This design was run with a modified .lib file in place of the original IHP SG13G2 PDK's. Gate delays, capacitances and power were changed (see the excerpt below), so these are not the results of the original IHP SG13G2. The PDK's .lef, .gds and wire RC files are unchanged.

$ cat config.mk
export PLATFORM = ihp-sg13g2
export DESIGN_NAME = ram_arbiter
export DESIGN_NICKNAME = d
export VERILOG_FILES = /design/src/rtl/ram_arbiter_pkg.sv /design/src/rtl/ram_arbiter_rr_arbiter2.sv /design/src/rtl/ram_arbiter.sv
export SDC_FILE = /design/constraint.sdc
export NUM_CORES = 1
export LEC_CHECK = 0
export ABC_AREA = 0
export BUFFER_PORTS_ARGS = -buffer_cell sg13g2_buf_2
export CORE_MARGIN = 17
export CORE_UTILIZATION = 45
export CTS_BUF_LIST = sg13g2_buf_4 sg13g2_buf_8
export DETAILED_ROUTE_END_ITERATION = 12
export LIB_FILES = /design/modified/sg13g2_stdcell_typ_1p20V_25C.lib
export PLACE_DENSITY_LB_ADDON = 0.25
export SLEW_MARGIN = 40
export SYNTH_ARGS = -nofsm -noshare
export SYNTH_HDL_FRONTEND = slang
export SYNTH_HIERARCHICAL = 1
export SYNTH_SLANG_ARGS = --single-unit
export TNS_END_PERCENT = 50
$ cat constraint.sdc
create_clock -name clk -period 2 [get_ports clk]
set_input_delay 0.1 -clock clk [delete_from_list [all_inputs] [get_ports clk]]
set_output_delay 0.1 -clock clk [all_outputs]
set_load 0.01 [all_outputs]
$ cat src/rtl/ram_arbiter_pkg.sv
// Shared widths and ownership-state encoding for the RAM arbiter.
package ram_arbiter_pkg;

    localparam int unsigned DataWidth = 32;
    localparam int unsigned AddrWidth = 7;

    typedef enum logic [1:0] {
        StIdle  = 2'd0,
        StLock0 = 2'd1,
        StLock1 = 2'd2
    } own_state_e;

endpackage

$ cat src/rtl/ram_arbiter_rr_arbiter2.sv
// Two-input round-robin picker; ties go to the input not granted most recently.
module rr_arbiter2 (
    input  logic       clk,
    input  logic       reset,
    input  logic [1:0] req,
    input  logic       update,
    output logic [1:0] gnt
);

    // 1 = requester 1 won last, so requester 0 wins the next tie.
    logic last_q;

    always_comb begin
        gnt = 2'b00;
        unique case (req)
            2'b01:   gnt = 2'b01;
            2'b10:   gnt = 2'b10;
            2'b11:   gnt = last_q ? 2'b01 : 2'b10;
            default: gnt = 2'b00;
        endcase
    end

    always_ff @(posedge clk) begin
        if (reset) begin
            last_q <= 1'b1;
        end else if (update) begin
            last_q <= gnt[1];
        end
    end

endmodule

$ cat src/rtl/ram_arbiter.sv
// Round-robin arbiter with optional lock in front of a single-port registered-output RAM.
module ram_arbiter
    import ram_arbiter_pkg::*;
#(
    parameter int unsigned Data_width = DataWidth,
    parameter int unsigned Addr_width = AddrWidth
) (
    input  logic                  clk,
    input  logic                  reset,

    input  logic                  req_valid_0,
    output logic                  req_ready_0,
    input  logic                  req_we_0,
    input  logic                  req_lock_0,
    input  logic [Addr_width-1:0] req_addr_0,
    input  logic [Data_width-1:0] req_wdata_0,
    output logic                  rsp_valid_0,
    output logic [Data_width-1:0] rsp_rdata_0,

    input  logic                  req_valid_1,
    output logic                  req_ready_1,
    input  logic                  req_we_1,
    input  logic                  req_lock_1,
    input  logic [Addr_width-1:0] req_addr_1,
    input  logic [Data_width-1:0] req_wdata_1,
    output logic                  rsp_valid_1,
    output logic [Data_width-1:0] rsp_rdata_1,

    output logic                  ram_we,
    output logic [Addr_width-1:0] ram_address,
    output logic [Data_width-1:0] ram_d,
    input  logic [Data_width-1:0] ram_q
);

    own_state_e            state_q, state_d;
    logic [1:0]            req_mask;
    logic [1:0]            req_masked;
    logic [1:0]            gnt;
    logic                  any_gnt;
    logic                  sel_we;
    logic                  sel_lock;
    logic [Addr_width-1:0] sel_addr;
    logic [Data_width-1:0] sel_data;
    logic [Addr_width-1:0] addr_q;
    logic [Data_width-1:0] data_q;
    logic [1:0]            rsp_valid_q;

    always_comb begin
        req_mask = 2'b11;
        unique case (state_q)
            StIdle:  req_mask = 2'b11;
            StLock0: req_mask = 2'b01;
            StLock1: req_mask = 2'b10;
            default: req_mask = 2'b11;
        endcase
    end

    // No grant, hence no transfer or RAM write, while reset is held.
    assign req_masked = {req_valid_1, req_valid_0} & req_mask & {2{~reset}};

    rr_arbiter2 u_rr (
        .clk    (clk),
        .reset  (reset),
        .req    (req_masked),
        .update (any_gnt),
        .gnt    (gnt)
    );

    assign any_gnt     = |gnt;
    assign req_ready_0 = gnt[0];
    assign req_ready_1 = gnt[1];

    assign sel_we   = gnt[1] ? req_we_1    : req_we_0;
    assign sel_lock = gnt[1] ? req_lock_1  : req_lock_0;
    assign sel_addr = gnt[1] ? req_addr_1  : req_addr_0;
    assign sel_data = gnt[1] ? req_wdata_1 : req_wdata_0;

    assign ram_we      = any_gnt & sel_we;
    assign ram_address = any_gnt ? sel_addr : addr_q;
    assign ram_d       = any_gnt ? sel_data : data_q;

    always_ff @(posedge clk) begin
        if (reset) begin
            addr_q <= '0;
            data_q <= '0;
        end else if (any_gnt) begin
            addr_q <= sel_addr;
            data_q <= sel_data;
        end
    end

    always_ff @(posedge clk) begin
        if (reset) begin
            rsp_valid_q <= 2'b00;
        end else begin
            rsp_valid_q <= gnt & {2{~sel_we}};
        end
    end

    // Gated so a read granted just before reset never reports a response.
    assign rsp_valid_0 = rsp_valid_q[0] & ~reset;
    assign rsp_valid_1 = rsp_valid_q[1] & ~reset;
    assign rsp_rdata_0 = ram_q;
    assign rsp_rdata_1 = ram_q;

    always_comb begin
        state_d = state_q;
        unique case (state_q)
            StIdle: begin
                if (gnt[0] && req_lock_0) begin
                    state_d = StLock0;
                end else if (gnt[1] && req_lock_1) begin
                    state_d = StLock1;
                end
            end
            StLock0: if (gnt[0] && !sel_lock) state_d = StIdle;
            StLock1: if (gnt[1] && !sel_lock) state_d = StIdle;
            default: state_d = StIdle;
        endcase
    end

    always_ff @(posedge clk) begin
        if (reset) begin
            state_q <= StIdle;
        end else begin
            state_q <= state_d;
        end
    end

endmodule
$ cat ihp-sg13g2_excerpts/config.mk
# Excerpt of ihp-sg13g2/config.mk
# A value set with ?= is a default, which the design's own settings replace.
export DONT_USE_CELLS += \
sg13g2_lgcp_1 \
sg13g2_sighold \
sg13g2_slgcp_1 \
sg13g2_dfrbp_2
export CORE_MARGIN ?= 17.5
export PLACE_DENSITY ?= 0.65
export MIN_ROUTING_LAYER    ?= Metal2
export MAX_ROUTING_LAYER    ?= Metal5
$ cat ihp-sg13g2_excerpts/tech.lef
# Excerpt of ihp-sg13g2/lef/sg13g2_tech.lef
LAYER Metal1
  TYPE ROUTING ;
  DIRECTION HORIZONTAL ;
  PITCH 0.42 ;
  WIDTH 0.16 ;
END Metal1
LAYER Metal2
  TYPE ROUTING ;
  DIRECTION VERTICAL ;
  PITCH 0.48 ;
  WIDTH 0.20 ;
END Metal2
LAYER Metal3
  TYPE ROUTING ;
  DIRECTION HORIZONTAL ;
  PITCH 0.42 ;
  WIDTH 0.20 ;
END Metal3
LAYER Metal4
  TYPE ROUTING ;
  DIRECTION VERTICAL ;
  PITCH 0.48 ;
  WIDTH 0.20 ;
END Metal4
LAYER Metal5
  TYPE ROUTING ;
  DIRECTION HORIZONTAL ;
  PITCH 0.42 ;
  WIDTH 0.20 ;
END Metal5
# Excerpt of ihp-sg13g2/lef/sg13g2_stdcell.lef
SITE CoreSite
  CLASS CORE ;
  SIZE 0.48 BY 3.78 ;
END CoreSite
$ cat ihp-sg13g2_excerpts/setRC.tcl
# Excerpt of ihp-sg13g2/setRC.tcl
# kohm/um and pF/um, for estimates until the routed wires are extracted.
set_layer_rc -layer Metal2 -resistance 2.53519E-03 -capacitance 1.69121E-04
set_layer_rc -layer Metal3 -resistance 1.54329E-03 -capacitance 1.82832E-04
set_layer_rc -layer Metal4 -resistance 6.31424E-04 -capacitance 1.66454E-04
set_layer_rc -layer Metal5 -resistance 6.84051E-04 -capacitance 8.57431E-05
set_wire_rc -signal -resistance 2.07259E-03 -capacitance 1.73072E-04
set_wire_rc -clock -resistance 2.48603E-03 -capacitance 1.44812E-04
$ cat ihp-sg13g2_excerpts/modified/cells.lib
/* modified .lib (not the original values) */
/* Excerpt of the modified library that the flow read. Cells: for some kinds of gate, the type with
   the most total area after synthesis of run 1. It also covers part of the worst setup path after
   layout of run 1. Some of that path's arcs have their delay table, with only the index points near
   the path's slews and loads. Of an arc's conditions, only those that set its delay on the path are
   kept. Further tables are examples, with their first few index points only. Other cells,
   attributes and tables are omitted. */
/* /design/modified/sg13g2_stdcell_typ_1p20V_25C.lib (modified) */
library (sg13g2_stdcell_typ_1p20V_25C) {
  delay_model : table_lookup;
  capacitive_load_unit (1,pf);
  leakage_power_unit : "1pW";
  time_unit : "1ns";
  voltage_unit : "1V";
  nom_voltage : 1.2;
  power_lut_template (POWER_7x7ds1) {
    variable_1 : input_transition_time;
    variable_2 : total_output_net_capacitance;
  }
  lu_table_template (TIMING_DELAY_7x7ds1) {
    variable_1 : input_net_transition;
    variable_2 : total_output_net_capacitance;
  }
  power_lut_template (passive_POWER_7x1ds1) {
    variable_1 : input_transition_time;
  }
  cell (sg13g2_a21oi_1) {
    area : 9.072;
    cell_leakage_power : 156.833;
    pin (Y) {
      direction : "output";
      function : "!((A1*A2)+B1)";
      timing () {
        related_pin : "A2";
        timing_sense : negative_unate;
        timing_type : combinational;
        cell_rise (TIMING_DELAY_7x7ds1) {
          index_1 ("0.0186, 0.0966");
          index_2 ("0.001, 0.0234");
          values ( \
            "0.0390113, 0.13238", \
            "0.0590184, 0.155942" \
          );
        }
      }
    }
    pin (A1) {
      direction : "input";
      capacitance : 0.00373726;
    }
    pin (A2) {
      direction : "input";
      capacitance : 0.00378137;
    }
    pin (B1) {
      direction : "input";
      capacitance : 0.00356908;
    }
  }
  cell (sg13g2_and2_1) {
    area : 9.072;
    cell_leakage_power : 170.636;
    pin (X) {
      direction : "output";
      function : "(A*B)";
      timing () {
        related_pin : "A";
        timing_sense : positive_unate;
        timing_type : combinational;
        cell_rise (TIMING_DELAY_7x7ds1) {
          index_1 ("0.0186, 0.0966");
          index_2 ("0.001, 0.0234");
          values ( \
            "0.0749162, 0.152643", \
            "0.111291, 0.190117" \
          );
        }
      }
    }
    pin (A) {
      direction : "input";
      capacitance : 0.0031782;
    }
    pin (B) {
      direction : "input";
      capacitance : 0.00317015;
    }
  }
  cell (sg13g2_buf_1) {
    area : 7.2576;
    cell_leakage_power : 118.039;
    pin (X) {
      direction : "output";
      function : "A";
      timing () {
        related_pin : "A";
        timing_sense : positive_unate;
        timing_type : combinational;
        cell_rise (TIMING_DELAY_7x7ds1) {
          index_1 ("0.0966, 0.174");
          index_2 ("0.0234, 0.039, 0.0648");
          values ( \
            "0.15072, 0.194804, 0.267337", \
            "0.172487, 0.216486, 0.289142" \
          );
        }
      }
      internal_power () {
        related_pin : "A";
        rise_power (POWER_7x7ds1) {
          index_1 ("0.0186, 0.0966");
          index_2 ("0.001, 0.0234");
          values ( \
            "0.0105145, 0.0112689", \
            "0.0100152, 0.0106336" \
          );
        }
      }
    }
    pin (A) {
      direction : "input";
      capacitance : 0.00321401;
    }
  }
  cell (sg13g2_dfrbpq_1) {
    area : 48.9888;
    cell_leakage_power : 1021.03;
    pin (Q) {
      direction : "output";
      function : "IQ";
      timing () {
        related_pin : "CLK";
        timing_sense : non_unate;
        timing_type : rising_edge;
        cell_rise (TIMING_DELAY_7x7ds1) {
          index_1 ("0.0186, 0.0966, 0.174");
          index_2 ("0.001, 0.0234");
          values ( \
            "0.126613, 0.17946", \
            "0.157045, 0.210359", \
            "0.177837, 0.231053" \
          );
        }
      }
    }
    pin (CLK) {
      direction : "input";
      capacitance : 0.00365598;
      internal_power () {
        rise_power (passive_POWER_7x1ds1) {
          index_1 ("0.0186, 0.0966, 0.174");
          values ( \
            "0.0128143, 0.0123662, 0.0123968" \
          );
        }
      }
    }
    pin (D) {
      direction : "input";
      capacitance : 0.0018739;
    }
    pin (RESET_B) {
      direction : "input";
      capacitance : 0.00671439;
    }
    ff (IQ,IQN) {
      clear : "RESET_B'";
      clocked_on : "CLK";
      next_state : "D";
    }
  }
  cell (sg13g2_inv_1) {
    area : 5.4432;
    cell_leakage_power : 110.256;
    pin (Y) {
      direction : "output";
      function : "!(A)";
      timing () {
        related_pin : "A";
        timing_sense : negative_unate;
        timing_type : combinational;
        cell_fall (TIMING_DELAY_7x7ds1) {
          index_1 ("0.0186, 0.0966");
          index_2 ("0.001, 0.0234, 0.039");
          values ( \
            "0.0222699, 0.080806, 0.119401", \
            "0.0444463, 0.131992, 0.17414" \
          );
        }
      }
    }
    pin (A) {
      direction : "input";
      capacitance : 0.00346961;
    }
  }
  cell (sg13g2_mux2_1) {
    area : 18.144;
    cell_leakage_power : 512.385;
    pin (X) {
      direction : "output";
      function : "(!S*A0)+(S*A1)";
      timing () {
        related_pin : "S";
        timing_sense : negative_unate;
        timing_type : combinational;
        when : "(A0 * !A1)";
        cell_fall (TIMING_DELAY_7x7ds1) {
          index_1 ("0.0186, 0.0966, 0.174");
          index_2 ("0.001, 0.0234");
          values ( \
            "0.176031, 0.259949", \
            "0.21843, 0.302256", \
            "0.245448, 0.329124" \
          );
        }
      }
      internal_power () {
        related_pin : "S";
        rise_power (POWER_7x7ds1) {
          index_1 ("0.0186, 0.0966");
          index_2 ("0.001, 0.0234");
          values ( \
            "0.012889, 0.0134295", \
            "0.0127593, 0.0132724" \
          );
        }
      }
    }
    pin (A0) {
      direction : "input";
      capacitance : 0.00392058;
    }
    pin (A1) {
      direction : "input";
      capacitance : 0.0040673;
    }
    pin (S) {
      direction : "input";
      capacitance : 0.00712094;
    }
  }
  cell (sg13g2_nand2_1) {
    area : 7.2576;
    cell_leakage_power : 83.683;
    pin (Y) {
      direction : "output";
      function : "!(A*B)";
      timing () {
        related_pin : "A";
        timing_sense : negative_unate;
        timing_type : combinational;
        cell_rise (TIMING_DELAY_7x7ds1) {
          index_1 ("0.0186, 0.0966");
          index_2 ("0.001, 0.0234");
          values ( \
            "0.0243083, 0.0929405", \
            "0.046765, 0.138579" \
          );
        }
      }
    }
    pin (A) {
      direction : "input";
      capacitance : 0.0034054;
    }
    pin (B) {
      direction : "input";
      capacitance : 0.00351418;
    }
  }
  cell (sg13g2_nor2b_1) {
    area : 9.072;
    cell_leakage_power : 140.679;
    pin (Y) {
      direction : "output";
      function : "!(A+!B_N)";
      timing () {
        related_pin : "A";
        timing_sense : negative_unate;
        timing_type : combinational;
        cell_rise (TIMING_DELAY_7x7ds1) {
          index_1 ("0.0186, 0.0966, 0.174");
          index_2 ("0.001, 0.0234, 0.039");
          values ( \
            "0.0275512, 0.131109, 0.20144", \
            "0.0454382, 0.158621, 0.229042", \
            "0.0550807, 0.184706, 0.256237" \
          );
        }
      }
    }
    pin (A) {
      direction : "input";
      capacitance : 0.00292348;
    }
    pin (B_N) {
      direction : "input";
      capacitance : 0.00226593;
    }
  }
  cell (sg13g2_or2_1) {
    area : 9.072;
    cell_leakage_power : 148.215;
    pin (X) {
      direction : "output";
      function : "(A+B)";
      timing () {
        related_pin : "A";
        timing_sense : positive_unate;
        timing_type : combinational;
        cell_rise (TIMING_DELAY_7x7ds1) {
          index_1 ("0.0186, 0.0966, 0.174");
          index_2 ("0.001, 0.0234, 0.039");
          values ( \
            "0.042275, 0.0917557, 0.124331", \
            "0.0701478, 0.120021, 0.152636", \
            "0.0881227, 0.138648, 0.171232" \
          );
        }
      }
    }
    pin (A) {
      direction : "input";
      capacitance : 0.00264156;
    }
    pin (B) {
      direction : "input";
      capacitance : 0.00245792;
    }
  }
  cell (sg13g2_tiehi) {
    area : 7.2576;
    cell_leakage_power : 98.1317;
    pin (L_HI) {
      direction : "output";
      function : "1";
    }
  }
}
The following results are with the modified .lib, not the original.
== Word-level counts from Yosys, hierarchy flattened ==
Cells that the tools add are included.

* $add $sub $neg: 0
* Multipliers: 0
* Div/mod/pow operators: 0
* $lt $le $gt $ge: 0
* Equal/unequal tests: 8
* Shift-type cells: 0
* Muxes and demuxes: 14
* Bitwise gates (word level): 8
* Reductions and logical operators: 8

{| class="wikitable"
|+ Operators with widths
! kind !! count
|-
| 32-bit two-way mux || 2
|-
| 7-bit two-way mux || 2
|-
| 2-bit one-hot mux with 3 select lines || 2
|-
| 2-bit two-way mux || 5
|-
| 2-bit bitwise AND || 3
|-
| 2-bit == test, second input constant || 3
|-
| 2-bit by 1-bit == test with 1-bit output, second input constant || 2
|-
| 1-bit logical AND || 4
|-
| 2-bit != test, second input constant || 2
|-
| 2-bit one-hot mux with 2 select lines || 1
|-
| 1-bit bitwise AND || 3
|-
| 3-bit != test, second input constant || 1
|-
| 3-bit AND reduction || 1
|-
| 2-bit zero test || 1
|-
| 1-bit two-way mux || 2
|-
| 1-bit NOT || 2
|-
| 2-bit OR reduction || 1
|-
| 1-bit zero test || 1
|}

* Flip-flop bits (word level): 44
* Latch bits: 0
* RAM bits: 0
* Memory bits (read-only): 0
* Bits of input ports: 118
* Output and inout port bits: 108
* Memories: 0

== Longest topological paths before layout ==
Gate-level depths: netlist of run 1.

* Word-level depth: 11
* Gate-level depth with buffers: 12

== Hierarchy ==
Netlist of run 1, hierarchy kept.

{| class="wikitable"
|+ By module, submodules not included
! module !! instances !! cells an instance !! area each (um2) !! seq. area each (um2)
|-
| ram_arbiter || 1 || 269 || 4924.2 || 2106.5
|-
| rr_arbiter2 || 1 || 10 || 125.2 || 49.0
|}

== Worst setup path after synthesis of run 1 ==
OpenSTA, ideal clock, no wires.

* Path type: input to register
* From: in reset
* To: reg addr_q[3]
* Setup time: 97 ps
* Arrival: 1305 ps
* Path slack: 598 ps
* Stages: 10
* Path buffers: 3
* Cell sequence: buf_1 > nand2b_1 > a21oi_1 > nand2b_1 > and2_1 > buf_16 > buf_16 > mux2_1 > mux2_1 > nor2b_1

* Word-level cells in the longest chain between the ends: 6

{| class="wikitable"
|+ RTL lines
! what !! line !! text
|-
| start, declared || ram_arbiter.sv:9 || <nowiki>input logic reset,</nowiki>
|-
| 1-bit NOT * || ram_arbiter.sv:59 || <nowiki>assign req_masked = {req_valid_1, req_valid_0} & req_mask & {2{~reset}};</nowiki>
|-
| 2-bit bitwise AND * || ram_arbiter.sv:59 ||
|-
| named net req_masked[1] || ram_arbiter.sv:37 || <nowiki>logic [1:0] req_masked;</nowiki>
|-
| 2-bit == test or 2-bit by 1-bit == test with 1-bit output (tied branches) || ram_arbiter_rr_arbiter2.sv:15 || <nowiki>unique case (req)</nowiki>
|-
| 2-bit one-hot mux with 3 select lines * || ram_arbiter_rr_arbiter2.sv:15 ||
|-
| named net req_ready_0 || ram_arbiter.sv:12 || <nowiki>output logic req_ready_0,</nowiki>
|-
| 2-bit OR reduction * || ram_arbiter.sv:69 || <nowiki>assign any_gnt = |gnt;</nowiki>
|-
| 7-bit two-way mux * || -- ||
|-
| named net ram_address[3] || ram_arbiter.sv:30 || <nowiki>output logic [Addr_width-1:0] ram_address,</nowiki>
|-
| end signal, assigned || ram_arbiter.sv:87 || <nowiki>addr_q <= sel_addr;</nowiki>
|-
| end, declared || ram_arbiter.sv:44 || <nowiki>logic [Addr_width-1:0] addr_q;</nowiki>
|}

Mark *: on every way through the listed nets, which the timed path passes. The rest lies on a longest branch.
A chain may end at the register's enable or synchronous reset.

== Worst setup path in the final report of run 1 ==
* From: reg state_q[0]
* To: out ram_d[13]

* Word-level cells in the longest chain between the ends: 8

{| class="wikitable"
|+ RTL lines
! what !! line !! text
|-
| start, declared || ram_arbiter.sv:35 || <nowiki>own_state_e state_q, state_d;</nowiki>
|-
| start signal, assigned || ram_arbiter.sv:124 || <nowiki>state_q <= StIdle;</nowiki>
|-
| start signal, assigned || ram_arbiter.sv:126 || <nowiki>state_q <= state_d;</nowiki>
|-
| 2-bit == test or 2-bit by 1-bit == test with 1-bit output (tied branches) || ram_arbiter.sv:50 || <nowiki>unique case (state_q)</nowiki>
|-
| 2-bit one-hot mux with 2 select lines * || ram_arbiter.sv:50 ||
|-
| 2-bit bitwise AND * (2 in a row) || ram_arbiter.sv:59 ||
|-
| named net req_masked[0] || ram_arbiter.sv:37 ||
|-
| 2-bit == test or 2-bit by 1-bit == test with 1-bit output (tied branches) || ram_arbiter_rr_arbiter2.sv:15 ||
|-
| 2-bit one-hot mux with 3 select lines * || ram_arbiter_rr_arbiter2.sv:15 ||
|-
| 32-bit two-way mux or 2-bit OR reduction (tied branches) || ram_arbiter.sv:76, ram_arbiter.sv:69 ||
|-
| 32-bit two-way mux * || -- ||
|-
| end, declared || ram_arbiter.sv:31 || <nowiki>output logic [Data_width-1:0] ram_d,</nowiki>
|}

Marks and branches as above.

== Use of the excerpt's cells after synthesis of run 1 ==
{| class="wikitable"
|+ Instances and area
! library cell !! count !! area (um2)
|-
| dfrbpq_1 || 44 || 2155.5
|-
| mux2_1 || 79 || 1433.4
|-
| buf_1 || 69 || 500.8
|-
| nor2b_1 || 42 || 381.0
|-
| a21oi_1 || 5 || 45.4
|-
| and2_1 || 4 || 36.3
|-
| inv_1 || 6 || 32.7
|-
| nand2_1 || 4 || 29.0
|-
| tiehi || 2 || 14.5
|-
| or2_1 || 1 || 9.1
|-
| types not in the excerpt (13) || 23 || 411.8
|-
| total || 279 || 5049.4
|}

== Worst setup path after layout of run 1, arc by arc ==
Loads are pin plus wire capacitance. Wire resistance can move a delay away from a plain table lookup.

* Path type: register to output
* Clock arrival at the launching flip-flop: 0.2510 ns

{| class="wikitable"
|+ Arcs
! library cell !! pins !! transitions !! input wire delay (ns) !! slew at the input (ns) !! load (pF) !! cell delay (ns)
|-
| dfrbpq_1 || CLK->Q || rise->rise || 0.0000 || 0.0524 || 0.0160 || 0.1753
|-
| inv_1 || A->Y || rise->fall || 0.0000 || 0.0592 || 0.0225 || 0.1045
|-
| a21oi_1 || A2->Y || fall->rise || 0.0001 || 0.0927 || 0.0126 || 0.1080
|-
| and2_1 || A->X || rise->rise || 0.0001 || 0.0918 || 0.0209 || 0.1789
|-
| buf_1 || A->X || rise->rise || 0.0002 || 0.1078 || 0.0435 || 0.2102
|-
| buf_4 || A->X || rise->rise || 0.0009 || 0.1842 || 0.0690 || 0.2047
|-
| mux2_1 || S->X || rise->fall || 0.0011 || 0.0880 || 0.0086 || 0.2422
|-
| mux2_1 || A1->X || fall->fall || 0.0001 || 0.0627 || 0.0094 || 0.1820
|-
| buf_2 || A->X || fall->fall || 0.0001 || 0.0668 || 0.0127 || 0.1003
|}

* Arrival: 1.7600 ns
* Required time: 1.9000 ns
* Path slack: 0.1400 ns

The following results are with the modified .lib, not the original.
==> results.toml, run 1 <==
[power]
leakagePower_nw = 531
intPower_mw = 2.26
swShare = 0.171
power_density_nw_per_um2 = 443
power_mw = 2.73
p_switching_uw = 467
ir_drop_v = 0.00679
p_clk_frac = 0.202
p_comb_frac = 0.250
seq_power_share = 0.548

[worst_setup_path]
crit_required_ns = 1.90
cpPeakStageDelay_ns = 0.24
critPathSlowestCell = "mux2_1"
path_max_fanout = 8
critPathArrivalTime_ns = 1.76
start_kind = "flop"
crit_chain = "inv_1 -> a21oi_1 -> and2_1 -> buf_1 -> buf_4 -> mux2_1 -> mux2_1 -> buf_2"
path_common_cell = "mux2_1"
critPathKind = "flop to output port"
cp-end-kind = "output port"

[floorplanning]
placementRows = 27
die_x_um = 140
core_um2 = 10800
die_y_um = 140
io-pin-count = 226
die_area_um2 = 19600
initial_core_util = 0.469
tap_cells = 0

[detailed_routing]
routed.top_layer = "Metal4"
wl_mm = 9.73
route.metal4.wl_um = 25
via_count = 1991
wl_metal3_mm = 4.35
via_per_inst = 4.84
wire_per_inst_um = 23.7
drt-pass1-iter-count = 4
drc = 0
ant_nets = 0
drt_iter0_markers = 63
route.layer.metal2.wl_mm = 5.35

[logic_synthesis]
netlist_instances = 279
ys.flop_type = "dfrbpq_1"
ys_ff_latch = 44
yosysSeqAreaShare = 0.427
synth_most_common_cell = "mux2_1"
yosys.cell_types.count = 23
ys_top_cells_by_area = "dfrbpq_1 43%, mux2_1 28%, buf_1 9.9%"
netlist_area_um2 = 5050
avgSynthCellArea_um2 = 18.1
synth_top_area_frac = 0.427
yosys-top-cells-count = "79 x mux2_1, 69 x buf_1, 44 x dfrbpq_1, 42 x nor2b_1, 6 x inv_1"
ys.warnings.count = 4
synth_largest_area_cell = "dfrbpq_1"

[global_routing]
grt_pass1_wl_mm = 14.9
grt_pass1_vias = 2234
antenna_found_initial = 0
overflow = 0
grt_usage = 0.0686
grt_start_max_net_pins = 9

[placed_design]
gp_congestion = 0.529
io_buffers = 129
pre_cts_ws_ns = 0.360
dpl.hpwl_mm = 8.26

[cells_and_area]
layout-drive-gt1-share = 0.363
nNetsFinal = 527
syn_to_final_growth_pct = 22.2
postLayoutCoreUtil = 0.573
antenna_cells = 0

[timing]
fin_crit_ns = 1.86
relSlewSlack = 0.924
timing.fmax_ghz = 0.538
rsz0062_at_grt = "false"
worst_slew_pin_slew_ns = 0.192
fin_crit_sh = 0.930
maxSlewViolCount = 0
finalHoldViolCount = 0
layout_setup_ws_ns = 0.140
setup_viol = 0
skew_ns = 0.00421
holdWs_ns = 0.0373
drv_fanout = 0
setup_tns_ns = 0

[run_status]
outcome = "finished, final reports clean"

[clock_network]
clkSlewWorstSetupHoldPaths_ns = 0.05
clock-root-buffer = "buf_4"
cts_max_level = 3
cts_buffers = 9
cts_tree = "done"
cts_num_sinks = 44
clock_latency_ns = 0.25
cts_buffer_depth = 2

[hold_path]
hold_class = "primary input to flop"

[job]
cap_violations = 0
[path summary, 6_finish.rpt]
| path | start | endpoint | slack, ns | cells after the start |
|---|---|---|---|---|
| worst max-delay path | state_q[0]$_SDFFE_PP0P_ | ram_d[13] | 0.14 | 8 |
| worst min-delay path | req_lock_0 | state_q[0]$_SDFFE_PP0P_ | 0.04 | 3 |
| worst max register to register | state_q[0]$_SDFFE_PP0P_ | data_q[13]$_SDFF_PP0_ | 0.43 | 8 |
| worst min register to register | state_q[0]$_SDFFE_PP0P_ | state_q[1]$_SDFFE_PP0P_ | 0.24 | 1 |
[metal layers]
metal | global-route usage | vias up
Metal5 | 0 | -
Metal2 | 0.167 | 862
Metal4 | 0.00142 | 0
Metal1 | - | 1119
Metal3 | 0.113 | 10
[layout make-up]
type	instances	area (µm²)
repair buffers	155	1440
inverters	7	43.5
tie cells	44	319
clock buffers	9	131
multi-input cells	148	2070
fillers	609	4600
flip-flops and latches	44	2160
clock inverters	4	21.8
[worst max-delay path, delay by kind of cell, from the launching register on]
family                 cells  cell delay, ns
DFF                        1            0.18
AOI/OAI and AO/OA          1            0.11
buffers and inverters      4            0.61
and+or+nand+nor            1            0.18
muxes                      2            0.42
[power by group through the flow]
| stage | Sequential [mW] | Combinational [mW] | Clock, mW |
|---|---|---|---|
| after floorplan | 1.51 | 0.509 | 0 |
| after global placement | 1.52 | 0.670 | 0 |
| after detailed placement | 1.52 | 0.674 | 0 |
| after CTS | 1.50 | 0.682 | 0.566 |
| after global routing | 1.50 | 0.727 | 0.602 |
| final | 1.50 | 0.683 | 0.552 |
[flip-flops by register name (all words and copies together) (netlist names)]
register,count
state_q,2
rsp_valid_q,2
data_q,32
u_rr/last_q,1
addr_q,7
[stage by stage]
step / area [µm²] / instances
6_report: 6170 / 411
5_1_grt: 6170 / 411
4_1_cts: 6140 / 411
3_5_place_dp: 5960 / 396
3_3_place_gp: 5960 / 396
2_1_floorplan: 5350 / 321
[placed cells by master (no fill, tap or decap), types with 2 or more instances in the layout]
cell	Yosys	layout
a21oi_1	5	5
a22oi_1	2	2
and2_1	4	4
buf_1	69	15
buf_2	3	132
buf_4	1	14
dfrbpq_1	44	44
dlygate4sd3_1	0	2
inv_1	6	10
mux2_1	79	79
nand2_1	4	4
nand2b_1	3	3
nor2b_1	42	42
nor3_1	2	2
tiehi	2	44
[kinds of logic after synthesis]
| logic type | share of synthesized area |
|---|---|
| compound gates | 0.0187 |
| buf+inv | 0.161 |
| flops | 0.427 |
| mux | 0.284 |
| other cells | 0.00287 |
| simple gates | 0.107 |
[timing repair]
item / in CTS / in global routing
hold buffers: 2 / 0
hold endpoints to repair: 2 / 0
endpoints found under the setup margin: 0 / 16
setup buffers: 0 / 0
resized for setup: 0 / 6
(Power assumes the default switching activity.)
==> run 2, diff against run 1 <==
HOLD_SLACK_MARGIN = 0.1   (was default)
SETUP_SLACK_MARGIN = 0.15   (was default)
The following results are with the modified .lib, not the original.
==> run 2 against run 1 <==
Design area increased by 1.4%. Sequential share of layout area shrank 0.49 points. Critical endpoint is now ram_d[22]. Largest cell class unchanged. Non-clock buffer count grew 3. Cell count grew 0.73%. Highest routed layer unchanged.
==> results.toml, run 2 (synthesis results as in run 1) <==
[run_status]
outcome = "finished, final reports clean"

[floorplanning]
die_area_um2 = 19600
die_x_um = 140
initial_core_util = 0.469
tap_cells = 0
io-pin-count = 226
core_um2 = 10800
die_y_um = 140
placementRows = 27

[detailed_routing]
drt-pass1-iter-count = 4
via_count = 1974
drt_iter0_markers = 52
via_per_inst = 4.77
wl_mm = 9.75
ant_nets = 0
drc = 0
wire_per_inst_um = 23.5

[worst_setup_path]
cp-end-kind = "output port"
critPathKind = "flop to output port"
start_kind = "flop"
crit_required_ns = 1.90
critPathArrivalTime_ns = 1.64
path_max_fanout = 5

[timing]
setup_tns_ns = 0
holdWs_ns = 0.116
fin_crit_ns = 1.74
maxSlewViolCount = 0
finalHoldViolCount = 0
setup_viol = 0
rsz0062_at_grt = "true"
relSlewSlack = 0.926
skew_ns = 0.00324
worst_slew_pin_slew_ns = 0.185
drv_fanout = 0
timing.fmax_ghz = 0.574
layout_setup_ws_ns = 0.257
fin_crit_sh = 0.871

[clock_network]
clkSlewWorstSetupHoldPaths_ns = 0.05
cts_num_sinks = 44
cts_buffers = 9
postCtsSetupBuffers = 0
cts_max_level = 3
clock_latency_ns = 0.25
cts_buffer_depth = 2
clock-root-buffer = "buf_4"
cts_tree = "done"

[power]
p_clk_frac = 0.200
power_mw = 2.75
ir_drop_v = 0.00309
intPower_mw = 2.28
power_density_nw_per_um2 = 439
leakagePower_nw = 524
swShare = 0.170
seq_power_share = 0.545
p_switching_uw = 466
p_comb_frac = 0.255

[hold_path]
hold_class = "primary input to flop"

[global_routing]
overflow = 0
grt_usage = 0.0686
grt_start_max_net_pins = 9
grt_pass1_vias = 2250
antenna_found_initial = 0
grt_pass1_wl_mm = 15.0

[cells_and_area]
reg_top3 = "data_q x32, addr_q x7"
final-seq-area_um2 = 2160
multi_input_area_um2 = 2070
syn_to_final_growth_pct = 24.0
layout-drive-gt1-share = 0.367
largest_register_ffs = 32
fill_cells = 601
postLayoutCoreUtil = 0.581
final_common_cell = "buf_2"
layout_common_cells = "132 x buf_2, 79 x mux2_1, 44 x dfrbpq_1, 44 x tiehi, 42 x nor2b_1"
largest-register = "data_q"
antenna_cells = 0
nNetsFinal = 530

[placed_design]
dpl.hpwl_mm = 8.26
pre_cts_ws_ns = 0.360
gp_congestion = 0.529
io_buffers = 129

[job]
cap_violations = 0
-- run 2: cell count changes in the layout (fill, tap and decap cells not counted) --
cell | before | now
buf_8 | 1 | 4
dlygate4sd3_1 | 2 | 5
and2_1 | 4 | 2
buf_4 | 14 | 12
buf_1 | 15 | 14
and2_2 | 0 | 2
-- run 2: worst paths after layout --
kind,endpoint,slack [ns],depth (start not counted),start
worst min register to register,state_q[1]$_SDFFE_PP0P_,0.24,1,state_q[0]$_SDFFE_PP0P_
worst max-delay path,ram_d[22],0.26,8,state_q[0]$_SDFFE_PP0P_
worst max register to register,data_q[22]$_SDFF_PP0_,0.55,8,state_q[0]$_SDFFE_PP0P_
worst min-delay path,u_rr/last_q$_SDFFE_PP1P_,0.12,5,req_valid_1
-- run 2: what timing repair did --
item                       in CTS  in global routing
resized for setup               7                  6
gates cloned                    0                  0
hold buffers                    5                  0
setup endpoints to repair      18                 28
hold endpoints to repair        5                  0
-- run 2: cell type report --
cell class              count  share of cell area
clock buffers               9              0.0209
clock inverters             4             0.00348
inverters                   7             0.00696
tie cells                  44              0.0510
repair buffers            158               0.243
multi-input cells         148               0.331
flip-flops and latches     44               0.344
-- run 2: power by group through the flow --
stage / logic [mW] / registers [mW] / clock network (mW)
floorplan: 0.509 / 1.51 / 0
global placement: 0.670 / 1.52 / 0
detailed placement: 0.674 / 1.52 / 0
CTS: 0.696 / 1.50 / 0.566
global route: 0.746 / 1.50 / 0.602
finish: 0.699 / 1.50 / 0.550
-- run 2: through the flow --
stage                     instances  instance area (µm²)
final                           414                 6260
after global routing            414                 6260
after CTS                       414                 6220
after detailed placement        396                 5960
after global placement          396                 5960
after floorplan                 321                 5350
-- run 2: worst max-delay path, cell delays in order (launching register included) --
cell	delay [ns]
dfrbpq_1	0.18
inv_1	0.11
a21oi_1	0.11
and2_2	0.17
buf_2	0.15
buf_2	0.16
mux2_1	0.24
mux2_1	0.18
buf_2	0.10
-- run 2: layer usage --
layer	wire (µm)	track usage
Metal2	5390	0.167
Metal3	4330	0.113
Metal4	30	0.00142
Metal5	0	0
